<file path="src/rtl/ir_pkg.sv">
// Shared definitions for the pulse-distance IR link (receiver and transmitter).
// Holds the receiver state encoding, protocol unit multiples and the
// tolerance windows, expressed as functions of the ticks-per-unit setting.
package ir_pkg;

    typedef enum logic [2:0] {
        IR_IDLE,
        IR_START_MARK,
        IR_START_SPACE,
        IR_BIT_MARK,
        IR_BIT_SPACE,
        IR_STOP_MARK
    } ir_rx_state_t;

    // Nominal protocol durations in units
    localparam int unsigned START_MARK_U  = 16;
    localparam int unsigned START_SPACE_U = 8;
    localparam int unsigned ONE_SPACE_U   = 3;
    localparam int unsigned TIMEOUT_U     = 24;

    // Start mark accepted in [12U, 20U]
    function automatic int unsigned start_mark_min(input int unsigned t);
        return 12 * t;
    endfunction

    function automatic int unsigned start_mark_max(input int unsigned t);
        return 20 * t;
    endfunction

    // Start space accepted in [6U, 10U]
    function automatic int unsigned start_space_min(input int unsigned t);
        return 6 * t;
    endfunction

    function automatic int unsigned start_space_max(input int unsigned t);
        return 10 * t;
    endfunction

    // Bit and stop marks accepted in [U/2, 3U/2]
    function automatic int unsigned bit_mark_min(input int unsigned t);
        return t / 2;
    endfunction

    function automatic int unsigned bit_mark_max(input int unsigned t);
        return (3 * t) / 2;
    endfunction

    // '0' space in [U/2, 2U); '1' space in [2U, 4U]
    function automatic int unsigned zero_space_min(input int unsigned t);
        return t / 2;
    endfunction

    function automatic int unsigned one_space_min(input int unsigned t);
        return 2 * t;
    endfunction

    function automatic int unsigned one_space_max(input int unsigned t);
        return 4 * t;
    endfunction

    // Any pulse this long in a non-idle state aborts the frame
    function automatic int unsigned timeout_ticks(input int unsigned t);
        return TIMEOUT_U * t;
    endfunction

    function automatic logic in_range(input int unsigned d,
                                      input int unsigned lo,
                                      input int unsigned hi);
        return (d >= lo) && (d <= hi);
    endfunction

endpackage

</file>
<file path="src/rtl/ir_line_conditioner.sv">
// Input conditioning for the IR receiver: two-flop synchronizer, optional
// glitch filter (enabled by defining IR_RX_GLITCH_FILTER_EN) and polarity
// correction so that o_line is 1 during a mark. Edge strobes compare the
// conditioned line against its one-cycle delayed copy.
module ir_line_conditioner #(
    parameter int unsigned INVERT_IN     = 1,
    parameter int unsigned GLITCH_CYCLES = 1000
) (
    input  logic i_clk,
    input  logic i_rst,
    input  logic i_signal,
    output logic o_line,
    output logic o_rise,
    output logic o_fall
);

    // Raw pin level while the link is idle (space)
    localparam logic IDLE_RAW = (INVERT_IN != 0);

    if (GLITCH_CYCLES < 1) begin : g_glitch_cfg_check
        $error("ir_line_conditioner: GLITCH_CYCLES must be at least 1");
    end

    logic r_sync1;
    logic r_sync2;
    logic r_line_d;
    logic w_level;

    // Two-flop synchronizer for the asynchronous pin, parked at the idle level
    always_ff @(posedge i_clk) begin
        if (i_rst) begin
            r_sync1 <= IDLE_RAW;
            r_sync2 <= IDLE_RAW;
        end else begin
            r_sync1 <= i_signal;
            r_sync2 <= r_sync1;
        end
    end

`ifdef IR_RX_GLITCH_FILTER_EN
    localparam int GW = $clog2(GLITCH_CYCLES + 1);

    logic          r_filt;
    logic [GW-1:0] r_filt_cnt;

    // Accept a new level only after it has persisted for GLITCH_CYCLES cycles
    always_ff @(posedge i_clk) begin
        if (i_rst) begin
            r_filt     <= IDLE_RAW;
            r_filt_cnt <= '0;
        end else if (r_sync2 == r_filt) begin
            r_filt_cnt <= '0;
        end else if (r_filt_cnt == GW'(GLITCH_CYCLES - 1)) begin
            r_filt     <= r_sync2;
            r_filt_cnt <= '0;
        end else begin
            r_filt_cnt <= r_filt_cnt + 1'b1;
        end
    end

    assign w_level = r_filt;
`else
    assign w_level = r_sync2;
`endif

    assign o_line = w_level ^ IDLE_RAW;

    // Delayed line copy for edge detection; reset to space
    always_ff @(posedge i_clk) begin
        if (i_rst) begin
            r_line_d <= 1'b0;
        end else begin
            r_line_d <= o_line;
        end
    end

    assign o_rise = o_line & ~r_line_d;
    assign o_fall = ~o_line & r_line_d;

endmodule

</file>
<file path="src/rtl/ir_receiver.sv">
// Pulse-distance IR frame decoder. Measures mark/space durations on the
// conditioned line, walks the frame with a state machine and emits each
// MESSAGE_LENGTH-bit letter as a one-cycle valid pulse. Malformed or stalled
// frames produce a one-cycle error pulse. Optional input glitch filter is
// enabled by defining IR_RX_GLITCH_FILTER_EN.
module ir_receiver
    import ir_pkg::*;
#(
    parameter int unsigned MESSAGE_LENGTH = 5,
    parameter int unsigned TICKS_PER_UNIT = 56250,
    parameter int unsigned INVERT_IN      = 1,
    parameter int unsigned GLITCH_CYCLES  = 1000
) (
    input  logic                      clk_in,
    input  logic                      rst_in,
    input  logic                      signal_in,
    output logic [MESSAGE_LENGTH-1:0] data_out,
    output logic                      data_valid_out,
    output logic                      error_out,
    output logic                      busy_out
);

    localparam int unsigned TO_TICKS = timeout_ticks(TICKS_PER_UNIT);
    localparam int          DW       = $clog2(TO_TICKS + 1);
    localparam int          IW       = (MESSAGE_LENGTH > 1) ? $clog2(MESSAGE_LENGTH) : 1;
    localparam logic [DW-1:0] DUR_SAT = DW'(TO_TICKS);
    localparam logic [IW-1:0] IDX_LAST = IW'(MESSAGE_LENGTH - 1);

    localparam int unsigned SM_MIN   = start_mark_min(TICKS_PER_UNIT);
    localparam int unsigned SM_MAX   = start_mark_max(TICKS_PER_UNIT);
    localparam int unsigned SS_MIN   = start_space_min(TICKS_PER_UNIT);
    localparam int unsigned SS_MAX   = start_space_max(TICKS_PER_UNIT);
    localparam int unsigned MK_MIN   = bit_mark_min(TICKS_PER_UNIT);
    localparam int unsigned MK_MAX   = bit_mark_max(TICKS_PER_UNIT);
    localparam int unsigned ZERO_MIN = zero_space_min(TICKS_PER_UNIT);
    localparam int unsigned ONE_MIN  = one_space_min(TICKS_PER_UNIT);
    localparam int unsigned ONE_MAX  = one_space_max(TICKS_PER_UNIT);

    logic w_line;
    logic w_rise;
    logic w_fall;

    ir_line_conditioner #(
        .INVERT_IN     (INVERT_IN),
        .GLITCH_CYCLES (GLITCH_CYCLES)
    ) u_cond (
        .i_clk    (clk_in),
        .i_rst    (rst_in),
        .i_signal (signal_in),
        .o_line   (w_line),
        .o_rise   (w_rise),
        .o_fall   (w_fall)
    );

    ir_rx_state_t              r_state;
    logic [DW-1:0]             r_dur;
    logic [IW-1:0]             r_idx;
    logic [MESSAGE_LENGTH-1:0] r_shift;
    logic [MESSAGE_LENGTH-1:0] r_data;
    logic                      r_valid;
    logic                      r_err;
    logic                      r_busy;

    logic [31:0] w_dur;
    logic        w_timeout;
    logic        w_sm_ok;
    logic        w_ss_ok;
    logic        w_mark_ok;
    logic        w_zero;
    logic        w_one;
    logic        w_term;
    logic        w_ok;

    // Duration of the current level: cleared on each edge, saturates at the timeout
    always_ff @(posedge clk_in) begin
        if (rst_in) begin
            r_dur <= '0;
        end else if (w_rise || w_fall) begin
            r_dur <= '0;
        end else if (r_dur != DUR_SAT) begin
            r_dur <= r_dur + 1'b1;
        end
    end

    assign w_dur     = 32'(r_dur);
    assign w_timeout = (r_dur == DUR_SAT);
    assign w_sm_ok   = in_range(w_dur, SM_MIN, SM_MAX);
    assign w_ss_ok   = in_range(w_dur, SS_MIN, SS_MAX);
    assign w_mark_ok = in_range(w_dur, MK_MIN, MK_MAX);
    assign w_zero    = (w_dur >= ZERO_MIN) && (w_dur < ONE_MIN);
    assign w_one     = in_range(w_dur, ONE_MIN, ONE_MAX);

    // Select the edge that terminates the pulse measured in this state and its window check
    always_comb begin
        w_term = 1'b0;
        w_ok   = 1'b0;
        case (r_state)
            IR_START_MARK: begin
                w_term = w_fall;
                w_ok   = w_sm_ok;
            end
            IR_START_SPACE: begin
                w_term = w_rise;
                w_ok   = w_ss_ok;
            end
            IR_BIT_MARK, IR_STOP_MARK: begin
                w_term = w_fall;
                w_ok   = w_mark_ok;
            end
            IR_BIT_SPACE: begin
                w_term = w_rise;
                w_ok   = w_zero | w_one;
            end
            default: begin
                w_term = 1'b0;
                w_ok   = 1'b0;
            end
        endcase
    end

    // Frame state machine with registered valid, error and busy outputs
    always_ff @(posedge clk_in) begin
        if (rst_in) begin
            r_state <= IR_IDLE;
            r_idx   <= '0;
            r_shift <= '0;
            r_data  <= '0;
            r_valid <= 1'b0;
            r_err   <= 1'b0;
            r_busy  <= 1'b0;
        end else begin
            r_valid <= 1'b0;
            r_err   <= 1'b0;
            if ((r_state != IR_IDLE) && (w_timeout || (w_term && !w_ok))) begin
                // Abort; the offending edge is consumed here, so IDLE waits for a fresh rise
                r_state <= IR_IDLE;
                r_busy  <= 1'b0;
                r_err   <= 1'b1;
            end else begin
                case (r_state)
                    IR_IDLE: begin
                        if (w_rise) begin
                            r_state <= IR_START_MARK;
                            r_busy  <= 1'b1;
                        end
                    end
                    IR_START_MARK: begin
                        if (w_term) begin
                            r_state <= IR_START_SPACE;
                        end
                    end
                    IR_START_SPACE: begin
                        if (w_term) begin
                            r_idx   <= '0;
                            r_shift <= '0;
                            r_state <= IR_BIT_MARK;
                        end
                    end
                    IR_BIT_MARK: begin
                        if (w_term) begin
                            r_state <= IR_BIT_SPACE;
                        end
                    end
                    IR_BIT_SPACE: begin
                        if (w_term) begin
                            r_shift[r_idx] <= w_one;
                            if (r_idx == IDX_LAST) begin
                                r_state <= IR_STOP_MARK;
                            end else begin
                                r_idx   <= r_idx + 1'b1;
                                r_state <= IR_BIT_MARK;
                            end
                        end
                    end
                    IR_STOP_MARK: begin
                        if (w_term) begin
                            r_data  <= r_shift;
                            r_valid <= 1'b1;
                            r_state <= IR_IDLE;
                            r_busy  <= 1'b0;
                        end
                    end
                    default: begin
                        r_state <= IR_IDLE;
                        r_busy  <= 1'b0;
                    end
                endcase
            end
        end
    end

    assign data_out       = r_data;
    assign data_valid_out = r_valid;
    assign error_out      = r_err;
    assign busy_out       = r_busy;

    // Line level itself is only consumed through its edges
    logic w_line_unused;
    assign w_line_unused = w_line;

endmodule

</file>
<file path="config.mk">
export PLATFORM = ihp-sg13g2
export DESIGN_NAME = ir_receiver
export DESIGN_NICKNAME = d
export VERILOG_FILES = /design/src/rtl/ir_pkg.sv /design/src/rtl/ir_line_conditioner.sv /design/src/rtl/ir_receiver.sv
export SDC_FILE = /design/constraint.sdc
export NUM_CORES = 1
export LEC_CHECK = 0
export ABC_AREA = 1
export BUFFER_PORTS_ARGS = -buffer_cell sg13g2_buf_4
export CORE_ASPECT_RATIO = 1.5
export CORE_MARGIN = 30
export CORE_UTILIZATION = 53
export CTS_CLUSTER_SIZE = 4
export DETAILED_ROUTE_END_ITERATION = 12
export PLACE_DENSITY = 0.72
export SLEW_MARGIN = 20
export SYNTH_ARGS = -nofsm -noshare
export SYNTH_HDL_FRONTEND = slang
export SYNTH_SLANG_ARGS = --single-unit
</file>
<file path="constraint.sdc">
create_clock -name clk_in -period 1.3 [get_ports clk_in]
set_input_delay 0.195 -clock clk_in [delete_from_list [all_inputs] [get_ports clk_in]]
set_output_delay 0.195 -clock clk_in [all_outputs]
set_load 0.02 [all_outputs]
</file>
==> out/results.ini, run 1 <==
[status]
status=complete, but fails checks
failed_checks=negative setup slack

[finish]
syn_to_final_growth_pct=45.00
utilization_pct=79.80
final_common_cell=buf_1
n_antenna_cell=0
final_cell_mix=buf_1, nand2_1, inv_1
fill_cells=419
final_cells=663
fin_nets=661
drive_gt1_share_pct=25.79

[setup_path]
path_buf_inv=3
r2r_setup_slack_ns=-0.34
cp-start-kind=flip-flop
crit_fanout=8
cp.required_ns=1.41
endpoint_kind=flip-flop
path_cells=inv_2 > buf_1 > nand4_1 > nor2_2 > nand3_1 > nand2_1 > a21oi_1 > nor2_1 > nor2_1 > nand3_1 > nand2_1 > nand2_2 > nand3_1 > buf_8 > o21ai_1 > a21oi_2
path_depth=16
worstPathArrival_ns=1.75
cp_common_cell=nand3_1
slowest_delay_ns=0.21
slowest_stage=dfrbpq_2
crit_family=simple AND/OR/NAND/NOR gates
reg2regPathDepth=16
path_class=flip-flop to flip-flop

[drt]
wirelength_mm=12.02
vias=3514
wl_per_cell_microns=18.13
dr.first_iter.drc_count=303
drt_pass1_iterations=4
ant_nets=0
drc_errors=0
viasPerCell=5.300

[sta]
holdWs_ns=0.1171
finalSetupViolCount=28
skew_ns=0.008101
rsz0062_at_grt=true
tightest_slew_ns=0.2785
finalHoldViolCount=0
fin_crit_sh_pct=126.1
fmax_mhz=610.2
drv_fanout=0
slew_headroom_pct=88.89
finalMaxSlewViolations=0
fin_ws_ns=-0.3389
min_period_ns=1.639

[floorplanning]
core_area_sq_um=9393
taps=0
die_x_microns=140.6
die_y_microns=181.0
initial_core_util_pct=55.03
fp.dieArea_sq_um=25450
ioPinCount=11
rows=31

[placed_design]
dp.cells=615
gp_congestion=0.4906
io_buffer_count=10
place_hpwl_mm=8.750

[global_routing]
antenna_found_initial=0
grt_max_degree=9
grt_first_pass_wirelength_mm=18.70
grt_pass1_vias=3108
grtUsageTotal_pct=6.367
grt_remaining_overflow=0

[pwr]
switching_share_pct=15.83
p_int_uw=2123
seqPwrFrac_pct=71.4
leakagePower_uw=0.1598
vdd_drop_max_uv=5676
power.clock.fraction_pct=23.9
cellPowerDensity_nw_per_um2=336.6
power_frac_comb_pct=4.6
p_switching_uw=399.5

[clocking]
clk_pin_slew_worst_paths_ns=0.05
clockBufferDepth=2
h-tree-depth=3
cts.root.buffer_cell=buf_4
clock-sinks=43
cts_tree=done
cts_buffers=9
clk_latency_ns=0.23

[synthesis]
synth.top_cell.area_share_pct=40.75
avgSynthCellArea_sq_um=12.37
synth_flop_cell=dfrbpq_1
synthCells=418
yosysTopAreaCell=dfrbpq_1
synth_cell_types=28
netlist_area_sq_um=5169
seq_area_frac_synth_pct=40.75
synthTopCellsByArea=dfrbpq_1, nand2_1, nor2_1, inv_1, nor3_1
yosys_warnings=1
ys_ff_latch=43

[min_path]
hold_path.class=input port to flip-flop
hold_depth=2

[job]
maxCapViolCount=0

-- metrics by stage --
step                      total power, uW  worst slack [ns]  setup TNS (ns)  cell area, sq um
after floorplan                      1874           -0.1618          -1.629              5518
after global placement               1914           -0.3437          -6.441              6708
after detailed placement             1916           -0.3807          -7.244              6708
after CTS                            2523           -0.2725          -6.183              7336
after global routing                 2592           -0.4654          -10.82              7495
final                                2523           -0.3389          -7.033              7495
-- cell usage after synthesis (2+ instances only) --
cell type,number
inv_1,56
buf_4,2
nand2_2,8
dfrbpq_1,43
a22oi_1,2
and3_1,3
a21oi_1,27
nor3_2,3
nor3_1,32
nand4_1,12
o21ai_1,14
nor4_1,6
nand2b_1,11
nor2_2,8
buf_1,3
nand3_1,18
nor2b_1,7
inv_2,4
nor2_1,68
buf_8,2
nand2_1,82
-- registers in the layout (all words and copies together) (netlist names) --
register,flops
r_dur,21
data_out,5
r_shift,5
r_idx,3
r_state,3
busy_out,1
data_valid_out,1
error_out,1
u_cond.r_line_d,1
u_cond.r_sync1,1
u_cond.r_sync2,1
-- power by group through the flow --
stage,combinational [uW],clock [uW],sequential [uW]
detailed placement,92.0,0,1820
global placement,90.0,0,1820
global route,130,661,1800
finish,117,604,1800
floorplan,49.5,0,1820
CTS,109,614,1800
-- routing by layer --
| metal | GRT usage, % | part of all wire [%] | wire [microns] | vias to the layer above |
|---|---|---|---|---|
| Metal1 | - | - | - | 1823 |
| Metal2 | 19.28 | 58 | 6951 | 1475 |
| Metal3 | 7.242 | 30 | 3629 | 211 |
| Metal4 | 0.2465 | 12 | 1401 | 5 |
| Metal5 | 0 | 0.32 | 39 | - |
-- worst register-to-register path: stages, from the launching register on --
cell and delay [ns]:
dfrbpq_2 0.21, inv_2 0.05, buf_1 0.09, nand4_1 0.15, nor2_2 0.10, nand3_1 0.10, nand2_1 0.06, a21oi_1 0.04
nor2_1 0.07, nor2_1 0.05, nand3_1 0.04, nand2_1 0.06, nand2_2 0.07, nand3_1 0.13, buf_8 0.12, o21ai_1 0.13
a21oi_2 0.05
-- final cells by class --
| class | count | area (sq um) | area share (%) |
|---|---|---|---|
| multi-input combinational | 306 | 2923 | 39.00 |
| inverter | 60 | 361.1 | 4.817 |
| clock inverter | 5 | 27.22 | 0.3631 |
| clock buffer | 11 | 145.2 | 1.937 |
| tie | 43 | 312.1 | 4.164 |
| sequential | 43 | 2128 | 28.40 |
| timing repair buffer | 195 | 1598 | 21.33 |
-- path summary, 6_finish.rpt --
check	endpoint	startpoint
setup / recovery	data_out[1]	r_dur[7]
hold / removal	u_cond.r_sync1	signal_in
setup reg to reg	data_out[1]	r_dur[7]
hold reg to reg	u_cond.r_sync2	u_cond.r_sync1
-- cells by family (layout without fill, tap and decap cells) --
kind of cell	Yosys count	after routing	share of synthesized area, %
and+or+nand+nor	262	262	42.68
buffers and inverters	68	271	8.529
AOI/OAI and AO/OA	43	43	7.615
DFF	43	43	40.75
other	1	43	0.1404
xor gates and xnor gates	1	1	0.2808
-- what timing repair did --
| action | 4_1_cts | 5_1_grt |
|---|---|---|
| hold buffers | 0 | 0 |
| endpoints found under the setup margin | 27 | 31 |
| cloned | 0 | 0 |
| hold endpoints to repair | 0 | 0 |
| resized for setup | 47 | 54 |
| setup buffers | 39 | 8 |
| pin swaps | 18 | 35 |
No activity file was read; power rests on OpenSTA's default activity.
==> run 2: changes to the inputs <==
ABC_AREA = unset   (was 1)
CTS_CLUSTER_SIZE = 8   (was 4)
RECOVER_POWER = 100   (was unset)
==> run 2 against run 1 <==
  * The flow still finishes with violations (negative setup slack)
  * Clock power shrank 1%
  * Routed wire length shrank 1.1%
  * Maximum frequency shrank 2.7%
  * Design area shrank 4.4%
  * Sequential power is essentially flat
  * Total power grew 0.87%
  * Clock skew grew 0.0022 ns
  * First-iteration DRC count shrank 19%
  * Final cell count shrank 13%
  * Critical endpoint is now data_out[3]
  * Largest cell class unchanged
  * Largest power group unchanged
==> out/results.ini, run 2 <==
[drt]
drt_pass1_iterations=4
metal3_length_mm=4.054
vias=3389
ant_nets=0
dr_wl_metal4_mm=1.579
viasPerCell=5.863
routed.top_layer=Metal5
wl_per_cell_microns=20.57
dr.first_iter.drc_count=246
wl_metal2_mm=6.257
wirelength_mm=11.89
drc_errors=0

[finish]
final_common_cell=buf_1
multi_input_area_sq_um=3054
top_register=r_dur
largest_register_ff_count=21
seqCellArea_sq_um=2136
drive_gt1_share_pct=15.57
final_cell_mix=buf_1, nor2_1, tiehi
syn_to_final_growth_pct=31.56
fill_cells=492
n_antenna_cell=0
fin_nets=576

[clocking]
clock-sinks=43
holdBufCountCts=0
h-tree-depth=3
clk_pin_slew_worst_paths_ns=0.05
cts.root.buffer_cell=buf_4
clk_latency_ns=0.24
cts_tree=done
clockBufferDepth=2
cts_buffers=9

[sta]
min_period_ns=1.684
holdWs_ns=0.1204
fin_crit_sh_pct=129.5
rsz0062_at_grt=true
fmax_mhz=594.0
slew_headroom_pct=89.89
drv_fanout=0
finalMaxSlewViolations=0
tightest_slew_ns=0.2534
finalHoldViolCount=0
skew_ns=0.01028
fin_ws_ns=-0.3835
finalSetupViolCount=26

[synthesis]
yosysTopAreaCell=dfrbpq_1
synth_flop_cell=dfrbpq_1
synth_cell_types=35
synthTopCellsByCount=nor2_1, dfrbpq_1, nand2_1
netlist_area_sq_um=5445
ys_ff_latch=43
seq_area_frac_synth_pct=38.69
yosys_warnings=1
avgSynthCellArea_sq_um=14.52
synth.top_cell.area_share_pct=38.69
synthCells=375
synthTopCellsByArea=dfrbpq_1, nor2_1, nand2_1, xnor2_1, o21ai_1
yosys.cell_count.top_type=nor2_1

[global_routing]
grt_first_pass_wirelength_mm=18.50
grtUsageTotal_pct=6.132
grt_remaining_overflow=0
grt_max_degree=9
grt_pass1_vias=3107
antenna_found_initial=0

[status]
failed_checks=negative setup slack
status=complete, but fails checks

[setup_path]
slowest_delay_ns=0.23
r2r_setup_slack_ns=-0.38
r2r_end=data_out[3]
cp-start-kind=flip-flop
reg2regPathDepth=10
endpoint=data_out[3]
slowest_stage=dfrbpq_2
startpoint=r_dur[2]
regToRegStartpoint=r_dur[2]
cp_common_cell=nand3_1
cp.required_ns=1.42
endpoint_kind=flip-flop
path_cells=buf_1 > inv_1 > nor4_1 > nand4_1 > nand3_1 > nand3_1 > and4_1 > nor4_2 > buf_8 > mux2_1
crit_fanout=7
worstPathArrival_ns=1.80
path_class=flip-flop to flip-flop

[pwr]
vdd_drop_max_uv=6174
power_frac_comb_pct=5.2
finalPower_uw=2545
p_int_uw=2137
cellPowerDensity_nw_per_um2=355.3
p_switching_uw=408.0
power.clock.fraction_pct=23.5
switching_share_pct=16.03
seqPwrFrac_pct=71.3
leakagePower_uw=0.2062

[job]
maxCapViolCount=0

[floorplanning]
ioPinCount=11
initial_core_util_pct=54.84
fp.dieArea_sq_um=26290
rows=32
die_x_microns=142.8
die_y_microns=184.1
core_area_sq_um=9928
taps=0

[min_path]
hold_path.class=input port to flip-flop

[placed_design]
place_hpwl_mm=9.160
io_buffer_count=10
gp_congestion=0.4601

==> run 2: final cells by class <==
cell class / count / area share (%)
clock buffers: 11 / 2.026
multi-input cells: 289 / 42.63
clock inverters: 5 / 0.3799
flip-flops and latches: 43 / 29.81
repair buffers: 170 / 19.48
inverters: 17 / 1.317
tie cells: 43 / 4.357
==> run 2: critical path: cells and delay by family (launching register included) <==
family                 cells  cell delay [ns]
buffers and inverters      3             0.28
DFF                        1             0.23
muxes                      1             0.16
and+or+nand+nor            6             0.90
==> run 2: worst min-delay path by stage <==
stage                               from        endpoint  slack, ns  cells after the start
after CTS                         rst_in        r_idx[1]       0.11                      2
final                             rst_in        r_idx[1]       0.12                      2
after detailed placement        r_dur[0]        r_dur[0]       0.26                      1
after global placement          r_dur[0]        r_dur[0]       0.26                      1
after floorplan           u_cond.r_sync1  u_cond.r_sync2       0.27                      1
after global routing              rst_in        r_idx[1]        0.1                      2
==> run 2: power by group through the flow <==
| stage | sequential, uW | combinational, uW | clock, uW |
|---|---|---|---|
| 6_report | 1810 | 133 | 598 |
| 5_1_grt | 1810 | 148 | 659 |
| 4_1_cts | 1810 | 131 | 614 |
| 3_5_place_dp | 1840 | 126 | 0 |
| 3_3_place_gp | 1840 | 121 | 0 |
| 2_1_floorplan | 1840 | 72.3 | 0 |
==> run 2: metrics by stage <==
step	TNS, ns	cells	util (%)	area (sq um)	worst slack (ns)
after floorplan	-1.459	417	-	5813	-0.2563
after detailed placement	-6.456	541	67.49	6701	-0.4119
final	-6.347	578	72.15	7163	-0.3835
after global routing	-8.958	578	72.15	7163	-0.4667
after global placement	-5.427	541	67.49	6701	-0.3714
after CTS	-4.652	571	71.33	7082	-0.3431
==> run 2: cell families after synthesis <==
kind of cell           synth area share, %
AO/OA/AOI/OAI                        10.33
XOR/XNOR                             5.865
buffers and inverters                7.031
flip-flops                           38.69
multiplexers                         1.666
other                               0.1333
AND/OR/NAND/NOR                      36.29
==> run 2: timing repair <==
action | CTS | global route
pin swaps | 19 | 14
endpoints found under the setup margin | 28 | 35
setup buffers | 15 | 7
resized for setup | 28 | 19
==> run 2: routing by layer <==
| metal | up-vias | global-route usage [%] |
|---|---|---|
| Metal4 | 2 | 1.016 |
| Metal1 | 1710 | - |
| Metal2 | 1468 | 17.05 |
| Metal5 | - | 0 |
| Metal3 | 209 | 7.575 |
==> run 3: changes to the inputs <==
CELL_PAD_IN_SITES_DETAIL_PLACEMENT = 1   (was unset)
CELL_PAD_IN_SITES_GLOBAL_PLACEMENT = 2   (was unset)
CORE_UTILIZATION = 37   (was 53)
PLACE_DENSITY = 0.76   (was 0.72)
==> run 3 against run 2 <==
  * The flow still finishes with violations (negative setup slack)
  * Final cell count increased by 0.52%
  * Sequential power about the same
  * Combinational power increased by 3%
  * Via count decreased by 1.1%
  * Non-clock buffer count increased by 3
  * Clock skew decreased by 0.0048 ns
  * Design area increased by 3.7%
  * Routed wire length increased by 17%
  * Core utilization decreased by 21 points
  * Sequential share of layout area decreased by 1.1 points
  * Setup slack improved by 0.097 ns
  * Global-route usage decreased by 0.20 points
  * Largest cell class unchanged
  * Largest power group unchanged
  * Highest routed layer unchanged
==> out/results.ini, run 3 (same netlist as run 2, synthesis figures left out) <==
[status]
status=complete, but fails checks
failed_checks=negative setup slack

[pwr]
power_frac_comb_pct=4.8
power.clock.fraction_pct=31.7
switching_share_pct=16.41
seqPwrFrac_pct=63.5
cellPowerDensity_nw_per_um2=386.5
vdd_drop_max_uv=4873
p_switching_uw=471.1
leakagePower_uw=0.4125
finalPower_uw=2871
p_int_uw=2399

[sta]
rsz0062_at_grt=true
finalSetupViolCount=25
fin_crit_sh_pct=122.0
finalHoldViolCount=0
fin_ws_ns=-0.2860
skew_ns=0.005521
fmax_mhz=630.5
drv_fanout=0
tightest_slew_ns=0.2268
min_period_ns=1.586
finalMaxSlewViolations=0
slew_headroom_pct=90.96

[clocking]
cts_tree=done
h-tree-depth=3
clk_pin_slew_worst_paths_ns=0.03
clk_latency_ns=0.18
holdBufCountCts=0
clockBufferDepth=2
cts_buffers=9
clock-sinks=43
cts.root.buffer_cell=buf_8

[drt]
dr.first_iter.drc_count=244
wl_per_cell_microns=23.98
drc_errors=0
viasPerCell=5.769
drt_pass1_iterations=4
ant_nets=0
vias=3352
wirelength_mm=13.93

[global_routing]
grtUsageTotal_pct=5.930
grt_max_degree=9
grt_first_pass_wirelength_mm=22.38
grt_pass1_vias=3403
antenna_found_initial=0
grt_remaining_overflow=0

[finish]
fin_nets=579
final_cell_mix=buf_1, tiehi, nor2_1
syn_to_final_growth_pct=36.42
final_common_cell=buf_1
final_cells=581
top_register=r_dur
n_antenna_cell=0
drive_gt1_share_pct=17.73
largest_register_ff_count=21

[setup_path]
cp_common_cell=or2_1
path_cells=or2_1 > nor4_2 > a21o_1 > a22oi_1 > or2_1 > buf_1 > nand4_1 > buf_4 > nand2_2 > a221oi_1
reg2regPathDepth=10
crit_fanout=6
endpoint_kind=flip-flop
path_class=flip-flop to flip-flop
worstPathArrival_ns=1.62
slowest_stage=dfrbpq_2
slowest_delay_ns=0.23
path_depth=10
path_buf_inv=2
cp-start-kind=flip-flop
crit_family=simple AND/OR/NAND/NOR gates
cp.required_ns=1.33

[floorplanning]
die_x_microns=159.1
taps=0
ioPinCount=11
initial_core_util_pct=37.54
fp.dieArea_sq_um=33170
core_area_sq_um=14510
die_y_microns=208.6
rows=39

[placed_design]
place_ws_ns=-0.4376
io_buffer_count=10
dp.cells=540
gp_congestion=0.5234
place_hpwl_mm=10.97

[job]
maxCapViolCount=0

[min_path]
hold_depth=2
hold_path.class=input port to flip-flop

[run 3: changes by cell type in the layout (fill, tap and decap cells not counted), sizes merged]
cell / previous run / this run
buf: 181 / 184
[run 3: metrics by stage]
stage / setup TNS [ns] / utilization (%) / cell area [sq um] / hold slack, ns
after CTS: -4.831 / 50.61 / 7341 / 0.1873
after global routing: -7.965 / 51.21 / 7428 / 0.1774
after global placement: -6.101 / 46.25 / 6710 / 0.2733
after floorplan: -1.459 / - / 5813 / 0.2665
after detailed placement: -7.046 / 46.25 / 6710 / 0.2801
final: -4.986 / 51.21 / 7428 / 0.1990
[run 3: layer usage]
metal	global-route usage (%)	vias up	routed length, microns
Metal5	0	-	26
Metal4	0.2499	3	1083
Metal1	-	1724	-
Metal2	18.67	1505	8274
Metal3	6.509	120	4548
[run 3: timing repair]
item	in CTS	in global routing
gates resized for setup	46	18
gates cloned	0	0
pin swaps	25	33
setup buffers	19	11
setup endpoints to repair	28	31
[run 3: final timing paths]
path,to,slack (ns),startpoint
max,busy_out,-0.29,r_dur[12]
min,u_cond.r_sync1,0.20,signal_in
max reg2reg,busy_out,-0.29,r_dur[12]
min reg2reg,u_cond.r_sync2,0.29,u_cond.r_sync1
[run 3: cell type report]
class                           count  area, sq um
Fill cell                        1091         7078
Multi-Input combinational cell    289         3152
Sequential cell                    43         2134
Timing Repair Buffer              173         1482
Tie cell                           43        312.1
Clock buffer                       11        226.8
Inverter                           17        94.35
Clock inverter                      5        27.22
[run 3: power groups by stage]
stage               Clock [uW]  Combinational [uW]  Sequential (uW)
floorplan                    0                72.3             1840
global route               993                 155             1820
detailed placement           0                 133             1840
finish                     911                 137             1820
global placement             0                 129             1840
CTS                        938                 138             1820
[run 3: worst register-to-register path: stages (launching register included)]
cell	delay, ns
dfrbpq_2	0.23
or2_1	0.16
nor4_2	0.17
a21o_1	0.16
a22oi_1	0.09
or2_1	0.14
buf_1	0.08
nand4_1	0.05
buf_4	0.10
nand2_2	0.09
a221oi_1	0.18
